`config.mk`:
```
export PLATFORM = ihp-sg13g2
export DESIGN_NAME = bit_stream_serializer
export DESIGN_NICKNAME = d
export VERILOG_FILES = /design/src/rtl/bit_stream_serializer.sv
export SDC_FILE = /design/constraint.sdc
export NUM_CORES = 1
export LEC_CHECK = 0
export BUFFER_PORTS_ARGS = -buffer_cell sg13g2_buf_2
export CAP_MARGIN = 10
export CORE_AREA = 30 30 93 96
export DETAILED_ROUTE_END_ITERATION = 8
export DIE_AREA = 0 0 123 126
export HOLD_SLACK_MARGIN = 0.08
export PLACE_DENSITY = 0.7
export SLEW_MARGIN = 25
export SYNTH_ARGS = -nofsm -noshare
export SYNTH_HDL_FRONTEND = slang
export SYNTH_SLANG_ARGS = --single-unit
```
`constraint.sdc`:
```
create_clock -name clk -period 1.2 [get_ports clk]
set_input_delay 0.18 -clock clk [delete_from_list [all_inputs] [get_ports clk]]
set_output_delay 0.18 -clock clk [all_outputs]
set_load 0.02 [all_outputs]
```
`src/rtl/bit_stream_serializer.sv`:
```
// bit_stream_serializer: parallel word to serial bit stream with handshake and optional inter-frame gap.
// Define SERIALIZER_PARITY_EN to append an even-parity bit to every frame.
module bit_stream_serializer #(
    parameter int WIDTH      = 8,
    parameter int LSB_FIRST  = 0,
    parameter int GAP_CYCLES = 2,
    parameter int IDLE_LEVEL = 1
) (
    input  logic             clk,
    input  logic             rst,
    input  logic [WIDTH-1:0] in_data,
    input  logic             in_valid,
    output logic             in_ready,
    output logic             bit_out,
    output logic             bit_valid,
    output logic             frame_done,
    output logic             busy
);
`ifdef SERIALIZER_PARITY_EN
    localparam int FRAME_LEN = WIDTH + 1;
`else
    localparam int FRAME_LEN = WIDTH;
`endif
    localparam int CW = $clog2(FRAME_LEN + 1);
    localparam logic [CW-1:0] LAST = CW'(FRAME_LEN - 1);
    localparam logic [CW-1:0] PEN = CW'(FRAME_LEN - 2);
    localparam logic [3:0] GAP_LAST = GAP_CYCLES == 0 ? 4'd0 : 4'(GAP_CYCLES - 1);
    localparam logic IDLE_BIT = 1'(IDLE_LEVEL);
    localparam bit LSB = LSB_FIRST != 0;

    typedef enum logic [1:0] {IDLE = 2'b00, SHIFT = 2'b01, GAP = 2'b11} state_t;

    state_t           state;
    logic [WIDTH-1:0] sreg;
    logic [CW-1:0]    bit_cnt;
    logic [3:0]       gap_cnt;
    logic             xfer;
    logic             ld_bit;
    logic [WIDTH-1:0] ld_sreg;
    logic             nxt_bit;
    logic [WIDTH-1:0] nxt_sreg;

    assign in_ready = !rst && (state == IDLE || (GAP_CYCLES == 0 && state == SHIFT && bit_cnt == LAST));
    assign busy     = state == SHIFT || state == GAP;
    assign xfer     = in_valid && in_ready;
    assign ld_bit   = LSB ? in_data[0] : in_data[WIDTH-1];
    assign ld_sreg  = LSB ? in_data >> 1 : in_data << 1;
    assign nxt_sreg = LSB ? sreg >> 1 : sreg << 1;

`ifdef SERIALIZER_PARITY_EN
    logic par;
    // After the last data bit the parity of the captured word goes out instead of the shift register.
    assign nxt_bit = bit_cnt == CW'(WIDTH - 1) ? par : (LSB ? sreg[0] : sreg[WIDTH-1]);
    always_ff @(posedge clk) begin
        if (rst)
            par <= 1'b0;
        else if (xfer)
            par <= ^in_data;
    end
`else
    assign nxt_bit = LSB ? sreg[0] : sreg[WIDTH-1];
`endif

    always_ff @(posedge clk) begin
        if (rst) begin
            state      <= IDLE;
            sreg       <= '0;
            bit_cnt    <= '0;
            gap_cnt    <= '0;
            bit_out    <= IDLE_BIT;
            bit_valid  <= 1'b0;
            frame_done <= 1'b0;
        end else if (xfer) begin
            state      <= SHIFT;
            sreg       <= ld_sreg;
            bit_cnt    <= '0;
            bit_out    <= ld_bit;
            bit_valid  <= 1'b1;
            frame_done <= 1'b0;
        end else begin
            case (state)
                IDLE: begin
                    bit_out    <= IDLE_BIT;
                    bit_valid  <= 1'b0;
                    frame_done <= 1'b0;
                end
                SHIFT: begin
                    if (bit_cnt == LAST) begin
                        state      <= GAP_CYCLES > 0 ? GAP : IDLE;
                        gap_cnt    <= '0;
                        bit_out    <= IDLE_BIT;
                        bit_valid  <= 1'b0;
                        frame_done <= 1'b0;
                    end else begin
                        sreg       <= nxt_sreg;
                        bit_cnt    <= bit_cnt + CW'(1);
                        bit_out    <= nxt_bit;
                        frame_done <= bit_cnt == PEN;
                    end
                end
                GAP: begin
                    gap_cnt <= gap_cnt + 4'd1;
                    state   <= gap_cnt == GAP_LAST ? IDLE : GAP;
                end
                default: begin
                    state      <= IDLE;
                    bit_out    <= IDLE_BIT;
                    bit_valid  <= 1'b0;
                    frame_done <= 1'b0;
                end
            endcase
        end
    end
endmodule

```
After elaboration in Yosys (flattened, before gate mapping)
Index checks and enable logic that the tools add are counted.
Word-level totals
  RAM bits: 0
  ROM bits: 0
  memories: 0
  input bits: 11
  bits in registers: 20
  latch bits: 0
Operators by class
  order comparisons: 0
  shift operators: 0
  multiply operators: 0
  reductions and logical operators: 14
  eq/ne operators: 10
  mux-type cells: 17
  bitwise gates (word level): 3
  add/subtract/negate cells: 2
  div/mod/pow operators: 0
Operators by type and width (count)
  2-to-1 mux 8 bit: 3
  AND reduction 2 bit: 5
  adder 4 x 1 -> 4 bit, second input constant: 2
  == test 4 x 3 -> 1 bit, second input constant: 2
  case mux 4 bit (2 select lines): 1
  2-to-1 mux 1 bit: 6
  != test 2 bit, second input constant: 3
  case mux 1 bit (2 select lines): 3
  case mux 2 bit (3 select lines): 1
  == test 4 x 1 -> 1 bit, second input constant: 1
  2-to-1 mux 2 bit: 2
  2-to-1 mux 4 bit: 1
  nonzero test 2 bit: 2
  != test 3 x 2 -> 1 bit, second input constant: 1
  NOT 1 bit: 3
  AND reduction 3 bit: 1
  == test 2 x 1 -> 1 bit, second input constant: 1
  == test 2 bit, second input constant: 1
  logical AND 1 bit: 2
  zero test 2 bit: 1
  != test 2 x 1 -> 1 bit, second input constant: 1
  OR reduction 2 bit: 1
  zero test 1 bit: 1
  logical OR 1 bit: 1

Depth between registers and ports, before layout
Gate-level depths: netlist of run 1.
  word-level depth: 5
  gate-level depth with buffers: 6
  gate-level depth less buffers: 4

Worst setup path before layout of run 1
Ideal clock, no wire load.
  path type: register -> register
  start point: register state[0]
  end point: register sreg[1]
  arrival time: 853 ps
  stages on the path, launching flop included: 7
  slack: 225 ps
  cell sequence: dfrbpq_1 -> buf_4 -> nor3_2 -> and2_1 -> buf_2 -> nand2_1 -> a21oi_1
Between the ends
  longest elaborated chain between the ends: 5
Ends and longest elaborated chain
  start, declared: line 33  | state_t state;
  start signal, assigned: line 89  | state <= GAP_CYCLES > 0 ? GAP : IDLE;
  start signal, assigned: line 103  | state <= gap_cnt == GAP_LAST ? IDLE : GAP;
  zero test 2 bit *: line 43  | assign in_ready = !rst && (state == IDLE || (GAP_CYCLES == 0 && state == SHIFT && bit_cnt == LAST));
  logical AND 1 bit *: line 43
  net in_ready: line 13  | output logic in_ready,
  logical AND 1 bit *: line 45  | assign xfer = in_valid && in_ready;
  != test 2 bit (no line) / nonzero test 2 bit (equally long branches)
  AND reduction 2 bit (no line)
  end signal, assigned: line 75  | sreg <= ld_sreg;
  end signal, assigned: line 95  | sreg <= nxt_sreg;
  end, declared: line 34  | logic [WIDTH-1:0] sreg;
Mark *: on every way through the listed nets, which the timed path passes. The rest lies on a longest branch.
A chain may end at the register's enable or synchronous reset.

Final worst setup path of run 1
  start point: register bit_cnt[1]
  end point: register sreg[1]
Between the ends
  longest elaborated chain between the ends: 3
Ends and longest elaborated chain
  start, declared: line 35  | logic [CW-1:0] bit_cnt;
  start signal, assigned: line 96  | bit_cnt <= bit_cnt + CW'(1);
  == test 4 x 3 -> 1 bit: line 88  | if (bit_cnt == LAST) begin
  != test 2 bit (no line)
  AND reduction 2 bit (no line)
Every way passes these cells.

==> reports/qor.tcl, run 1 <==
set qor(crit_path_cell_trace) {nand3b_1, o21ai_1, nand3_1, a21oi_1}
set qor(global_route_wire_length_before_repair_um) 5260
set qor(slew_viol_final) 0
set qor(synth.top_cells.by_count) {dfrbpq_1, a21oi_1, o21ai_1, nand2_1, nor3_1}
set qor(floorplan.tapcells) 0
set qor(die_w_um) 123
set qor(crit_path_max_incr_delay_ns) 0.36
set qor(nets) 172
set qor(initial_utilization_pct) 46.7
set qor(max_clock_freq_mhz) 914
set qor(final_report_hold_violation_count) 0
set qor(worstPathMaxFanout) 8
set qor(gr-total-overflow) 0
set qor(final_min_period_over_clock_period_pct) 91.1
set qor(fin_skew_ns) 0.00147
set qor(hold_path_class) {in -> reg}
set qor(max_h_tree_level) 2
set qor(placement_rows) 17
set qor(total_length_of_routed_wires_um) 3280
set qor(cp-start-kind) {register}
set qor(total_routing_usage_gr_pct) 3.03
set qor(worst-setup-path-type) {reg -> reg}
set qor(core_sq_um) 4010
set qor(metal4_wirelength_um) 11
set qor(synth_warnings) 1
set qor(grt_max_degree) 9
set qor(postSynthAreaPerCell_sq_um) 15.8
set qor(status) {complete, no violations}
set qor(clock-root-buffer) {buf_2}
set qor(fin_tns_setup_ns) 0
set qor(clock_insertion_delay_at_the_later_pin_of_the_skew_report_ns) 0.20
set qor(route.top_layer_used) {Metal4}
set qor(syn2layout_area_growth_pct) 16.5
set qor(postSynthCellCount) 119
set qor(placement.setup.worst_slack_ns) 0.151
set qor(drt.antenna.violating_nets) 0
set qor(required_ns) 1.28
set qor(worst_setup_path_end_kind) {register}
set qor(avgViaCountPerCell) 5.60
set qor(cellLeakagePower_nw) 119
set qor(setup_viol_count_final) 0
set qor(final_worst_setup_slack_ns) 0.106
set qor(detailroute.via_count) 890
set qor(hold_bufs_at_cts) 0
set qor(drv_cap) 0
set qor(metal3WireLength_um) 1500
set qor(grt_setup_unrepaired) {false}
set qor(num_antenna_cells) 0
set qor(path_delay_family) {compound AO/OA/AOI/OAI gates}
set qor(timing.critical_path.slowest_stage_cell) {o21ai_1}
set qor(critical_path_arrival_ns) 1.17
set qor(dp_hpwl_um) 2600
set qor(antenna_violations_before_repair) 0
set qor(route.detailed.wl_per_inst_um) 20.6
set qor(clock-sinks) 20
set qor(number_of_global_route_vias_before_repair) 887
set qor(fanout_violations) 0
set qor(slew_headroom_pct) 83.6
set qor(chipHeight_um) 126
set qor(tritoncts) {built}
set qor(layout-drive-gt1-share_pct) 13.8
set qor(cts.reportedPaths.clkPinSlew_ns) 0.06
set qor(floorplan.die_area_sq_um) 15500
set qor(synthesis.area_sq_um) 1870
set qor(buffers_inverters_on_critical_path) 0
set qor(first_pass_iters) 4
set qor(synth_most_common_cell) {dfrbpq_1}
set qor(remaining_drc_errors) 0
set qor(synth_sequential_area_ratio_pct) 52.3
set qor(ys_dominant_reg_cell) {dfrbpq_1}
set qor(clk_path_buf_depth) 2
set qor(synthDominantCellAreaShare_pct) 52.3
set qor(drt-initial-drc-count) 64
set qor(wire_length_the_detailed_router_placed_on_metal2_um) 1760
set qor(layout_min_cycle_time_ns) 1.09
set qor(gp_routability_congestion) 0.503
set qor(worst_ir_drop_vdd_mv) 3.85
set qor(pin_count) 16
set qor(cts_resized) 0
set qor(post-synth-top-area-cell) {dfrbpq_1}
set qor(synth.lib_cells_used.distinct) 21
set qor(port_buffers) 15
set qor(cts_made_buffers) 5
set qor(postSynthRegisterBits) 20
set qor(pwr_density_cell_nw_per_um2) 571
set qor(slew_worst_pin_ns) 0.411
set qor(synth_top_cells_by_area) {dfrbpq_1, a21oi_1, o21ai_1}
set qor(postCtsSetupBuffers) 0
placed cells by master, fill, tap and decap left out, types with 2 or more instances in the layout:
cell type  Yosys  layout
a21oi_1       19      19
and2_1         4       4
and4_1         2       2
buf_1          1       6
buf_2          2      20
dfrbpq_1      20      20
inv_1          6       6
nand2_1       11      11
nand2b_1       4       4
nand3_1        2       2
nand3b_1       4       4
nand4_1        4       4
nor2_1         6       6
nor2b_1        2       2
nor3_1         7       7
o21ai_1       18      18
or2_1          2       2
tiehi          1      20
final timing paths:
path,startpoint,endpoint,slack (ns),cells after the start
setup / recovery,bit_cnt[1]$_SDFFE_PP0P_,sreg[1]$_SDFFE_PP0P_,0.11,4
hold / removal,in_data[0],sreg[1]$_SDFFE_PP0P_,0.15,3
setup reg to reg,bit_cnt[1]$_SDFFE_PP0P_,sreg[1]$_SDFFE_PP0P_,0.11,4
hold reg to reg,sreg[2]$_SDFFE_PP0P_,sreg[2]$_SDFFE_PP0P_,0.30,2
area by class of cell:
cell class,count,area [sq um]
Multi-Input combinational cell,87,800
Tie cell,20,145
Clock buffer,5,45.4
Timing Repair Buffer,21,180
Fill cell,240,1830
Sequential cell,20,980
Inverter,6,32.7
power by group:
| part | internal [W] | switching, W |
|---|---|---|
| Combinational | 0.0000321 | 0.0000577 |
| Sequential | 0.000922 | 0.00000948 |
| Clock | 0.0000829 | 0.000141 |
| Total | 0.00104 | 0.000208 |
registers in the layout, indices dropped and copies added (netlist names):
name        count
bit_out         1
bit_cnt         4
sreg            7
bit_valid       1
frame_done      1
state           2
gap_cnt         4
routing by layer:
metal	global-route usage (%)	up-vias
Metal1	-	489
Metal2	7.98	395
Metal3	4.59	6
Metal4	0	0
Metal5	0	-
through the flow:
stage,util (%),area [sq um],instances,power (W),hold WS [ns]
6_report,54.4,2180,159,0.00125,0.154
5_1_grt,54.4,2180,159,0.00129,0.143
4_1_cts,54.4,2180,159,0.00125,0.149
3_5_place_dp,53.3,2140,154,0.00104,0.286
3_3_place_gp,53.3,2140,154,0.00104,0.280
2_1_floorplan,-,2010,138,0.00100,0.233
tightest hold or removal path, delay by kind of cell:
family	cells	cell delay (ns)
simple gates	1	0.03
buf+inv	1	0.06
compound gates	1	0.05
kinds of logic (layout without fill, tap and decap cells):
group           after synthesis  in the layout  share of synthesized area [%]
flops                        20             20                           52.3
buf+inv                      11             32                           4.65
other cells                   1             20                          0.387
simple gates                 50             50                           24.8
compound gates               37             37                           17.9
Power figures use the tool's default switching activity.
==> inputs of run 2 (changes only) <==
--- a/config.mk
+++ b/config.mk
@@ -8,10 +8,12 @@
 export BUFFER_PORTS_ARGS = -buffer_cell sg13g2_buf_2
 export CAP_MARGIN = 10
 export CORE_AREA = 30 30 93 96
+export CTS_CLUSTER_DIAMETER = 30
 export DETAILED_ROUTE_END_ITERATION = 8
 export DIE_AREA = 0 0 123 126
 export HOLD_SLACK_MARGIN = 0.08
 export PLACE_DENSITY = 0.7
+export SETUP_SLACK_MARGIN = 0.5
 export SLEW_MARGIN = 25
 export SYNTH_ARGS = -nofsm -noshare
 export SYNTH_HDL_FRONTEND = slang
==> reports/qor.tcl, run 2 (synthesized netlist as in run 1, its figures left out) <==
set qor(global_route_wire_length_before_repair_um) 6210 ;# +18%
set qor(route.detailed.wl_per_inst_um) 22.2 ;# +7.9%
set qor(critical_path_arrival_ns) 1.02 ;# -0.15 ns
set qor(layout_min_cycle_time_ns) 0.942 ;# -0.151 ns
set qor(worst_ir_drop_vdd_mv) 11.0 ;# +190%
set qor(groute.layer.metal3.usage_pct) 4.19 ;# -0.41 points
set qor(cellLeakagePower_nw) 97.9 ;# -18%
set qor(max_h_tree_level) 2 ;# unchanged
set qor(floorplan.tapcells) 0 ;# unchanged
set qor(syn2layout_area_growth_pct) 45.7
set qor(grt_setup_unrepaired) {true}
set qor(power_frac_seq_pct) 69.2 ;# -5.6 points
set qor(avgViaCountPerCell) 5.42 ;# -3.1%
set qor(area_of_all_placed_cells_without_fillers_sq_um) 2730 ;# +25%
set qor(p_switching_w) 0.000245 ;# +18%
set qor(slew_viol_final) 0 ;# unchanged
set qor(tritoncts) {built}
set qor(pin_count) 16 ;# unchanged
set qor(netSwitchingFraction_pct) 18.1 ;# +1.3 points
set qor(mostFrequentLayoutCell) {buf_2}
set qor(grt_metal4_usage_pct) 0 ;# unchanged
set qor(worstPathMaxFanout) 4 ;# -4
set qor(clkPwrFrac_pct) 19.4 ;# +1.4 points
set qor(required_ns) 1.28 ;# about the same
set qor(fanout_violations) 0 ;# unchanged
set qor(top_reg_by_flops) {sreg}
set qor(groute.layer.metal2.usage_pct) 11.0 ;# +3.0 points
set qor(max_clock_freq_mhz) 1060 ;# +16%
set qor(drv_cap) 0 ;# unchanged
set qor(clock-root-buffer) {buf_2}
set qor(multiInputGateArea_sq_um) 916 ;# +15%
set qor(drt-initial-drc-count) 113 ;# +77%
set qor(fin_skew_ns) 0.00651 ;# +0.00504 ns
set qor(cts.reportedPaths.clkPinSlew_ns) 0.06 ;# about the same
set qor(initial_utilization_pct) 46.7 ;# unchanged
set qor(remaining_drc_errors) 0 ;# unchanged
set qor(chipHeight_um) 126 ;# unchanged
set qor(fin_tns_setup_ns) 0 ;# unchanged
set qor(drt.antenna.violating_nets) 0 ;# unchanged
set qor(cp-start-kind) {register}
set qor(post_route_core_utilization_pct) 68.1 ;# +14 points
set qor(total_routing_usage_gr_pct) 3.58 ;# +0.54 points
set qor(total_length_of_routed_wires_um) 4270 ;# +30%
set qor(placement_rows) 17 ;# unchanged
set qor(nets) 202 ;# +17%
set qor(gr-total-overflow) 0 ;# unchanged
set qor(hold_path_class) {in -> reg}
set qor(internal-power_w) 0.00111 ;# +7.0%
set qor(die_w_um) 123 ;# unchanged
set qor(worst_setup_path_end_kind) {register}
set qor(floorplan.die_area_sq_um) 15500 ;# unchanged
set qor(gp_routability_congestion) 0.483 ;# -4.1%
set qor(slew_headroom_pct) 92.6 ;# +9.0 points
set qor(max_ffs_per_register) 7 ;# unchanged
set qor(power.share.combinational_pct) 11.4 ;# +4.2 points
set qor(worst-setup-path-type) {reg -> reg}
set qor(number_of_global_route_vias_before_repair) 985 ;# +11%
set qor(antenna_violations_before_repair) 0 ;# unchanged
set qor(sequential_cell_area_sq_um) 994 ;# +1.5%
set qor(first_pass_iters) 4 ;# unchanged
set qor(reg.largest.list) {sreg (7), bit_cnt (4), gap_cnt (4)}
set qor(slew_worst_pin_ns) 0.186 ;# -0.226 ns
set qor(final_report_hold_violation_count) 0 ;# unchanged
set qor(hold_bufs_at_cts) 0 ;# unchanged
set qor(grt_max_degree) 9 ;# unchanged
set qor(layout-drive-gt1-share_pct) 37.0 ;# +23 points
set qor(globalRoute.busiestLayer) {Metal2}
set qor(core_sq_um) 4010 ;# unchanged
set qor(layout.cells.most_common_list) {buf_2, buf_1, tiehi, o21ai_1, dfrbpq_1}
set qor(power.total_w) 0.00135 ;# +8.7%
set qor(num_antenna_cells) 0 ;# unchanged
set qor(layout.filler_cells) 199 ;# -17%
set qor(detailroute.via_count) 1041 ;# +17%
set qor(status) {complete, no violations}
set qor(setup_viol_count_final) 0 ;# unchanged
set qor(final_min_period_over_clock_period_pct) 78.5 ;# -13 points
set qor(clock-sinks) 20 ;# unchanged
set qor(clk_path_buf_depth) 2 ;# unchanged
set qor(clock_insertion_delay_at_the_later_pin_of_the_skew_report_ns) 0.20 ;# about the same
set qor(placed_instance_area_sq_um) 2160 ;# +1.2%
set qor(port_buffers) 15 ;# unchanged
set qor(cts_made_buffers) 5 ;# unchanged
set qor(dp_hpwl_um) 2610 ;# +0.48%
set qor(pwr_density_cell_nw_per_um2) 496 ;# -13%
-- run 2: changes by cell type in the layout (fill, tap and decap cells not counted), sizes merged --
cell	delta
buf	+33
-- run 2: worst paths after layout --
check	from	slack [ns]	depth (start not counted)	endpoint
max	state[0]$_SDFFE_PP0P_	0.26	7	bit_out$_SDFFE_PP1P_
min	in_data[0]	0.15	3	sreg[1]$_SDFFE_PP0P_
min reg2reg	sreg[6]$_SDFFE_PP0P_	0.31	2	sreg[6]$_SDFFE_PP0P_
max reg2reg	state[0]$_SDFFE_PP0P_	0.26	7	bit_out$_SDFFE_PP1P_
-- run 2: stage by stage --
step / instances / worst slack [ns] / hold slack (ns)
final: 192 / 0.258 / 0.152
after global routing: 192 / 0.204 / 0.138
after CTS: 183 / 0.281 / 0.147
after detailed placement: 154 / 0.240 / 0.290
after global placement: 154 / 0.252 / 0.284
after floorplan: 138 / 0.284 / 0.233
-- run 2: per-layer routing --
| metal | wire (um) | vias to the layer above |
|---|---|---|
| Metal1 | - | 554 |
| Metal2 | 2750 | 463 |
| Metal3 | 1460 | 24 |
| Metal4 | 64 | 0 |
| Metal5 | 0 | - |
-- run 2: cell type report --
cell class,count,area share (%)
repair buffers,51,20.6
inverters,6,1.66
clock buffers,8,2.46
multi-input cells,87,33.6
tie cells,20,5.32
flip-flops and latches,20,36.4
-- run 2: power by group through the flow --
stage / clock, W / sequential, W / combinational [W]
CTS: 0.000277 / 0.000931 / 0.000131
global placement: 0 / 0.000948 / 0.0000918
finish: 0.000263 / 0.000937 / 0.000155
detailed placement: 0 / 0.000949 / 0.0000923
global route: 0.000288 / 0.000936 / 0.000167
floorplan: 0 / 0.000949 / 0.0000634
-- run 2: critical path, cell delays in order, from the launching register on --
cell and delay [ns]:
dfrbpq_2 0.21, buf_8 0.08, nor3_2 0.09, buf_2 0.11, nand2_2 0.06, buf_2 0.10, o21ai_1 0.11, o21ai_1 0.07
-- run 2: repair_timing --
item	4_1_cts	5_1_grt
endpoints found under the setup margin	22	25
setup buffers	21	9
pin swaps	14	16
resized for setup	29	18
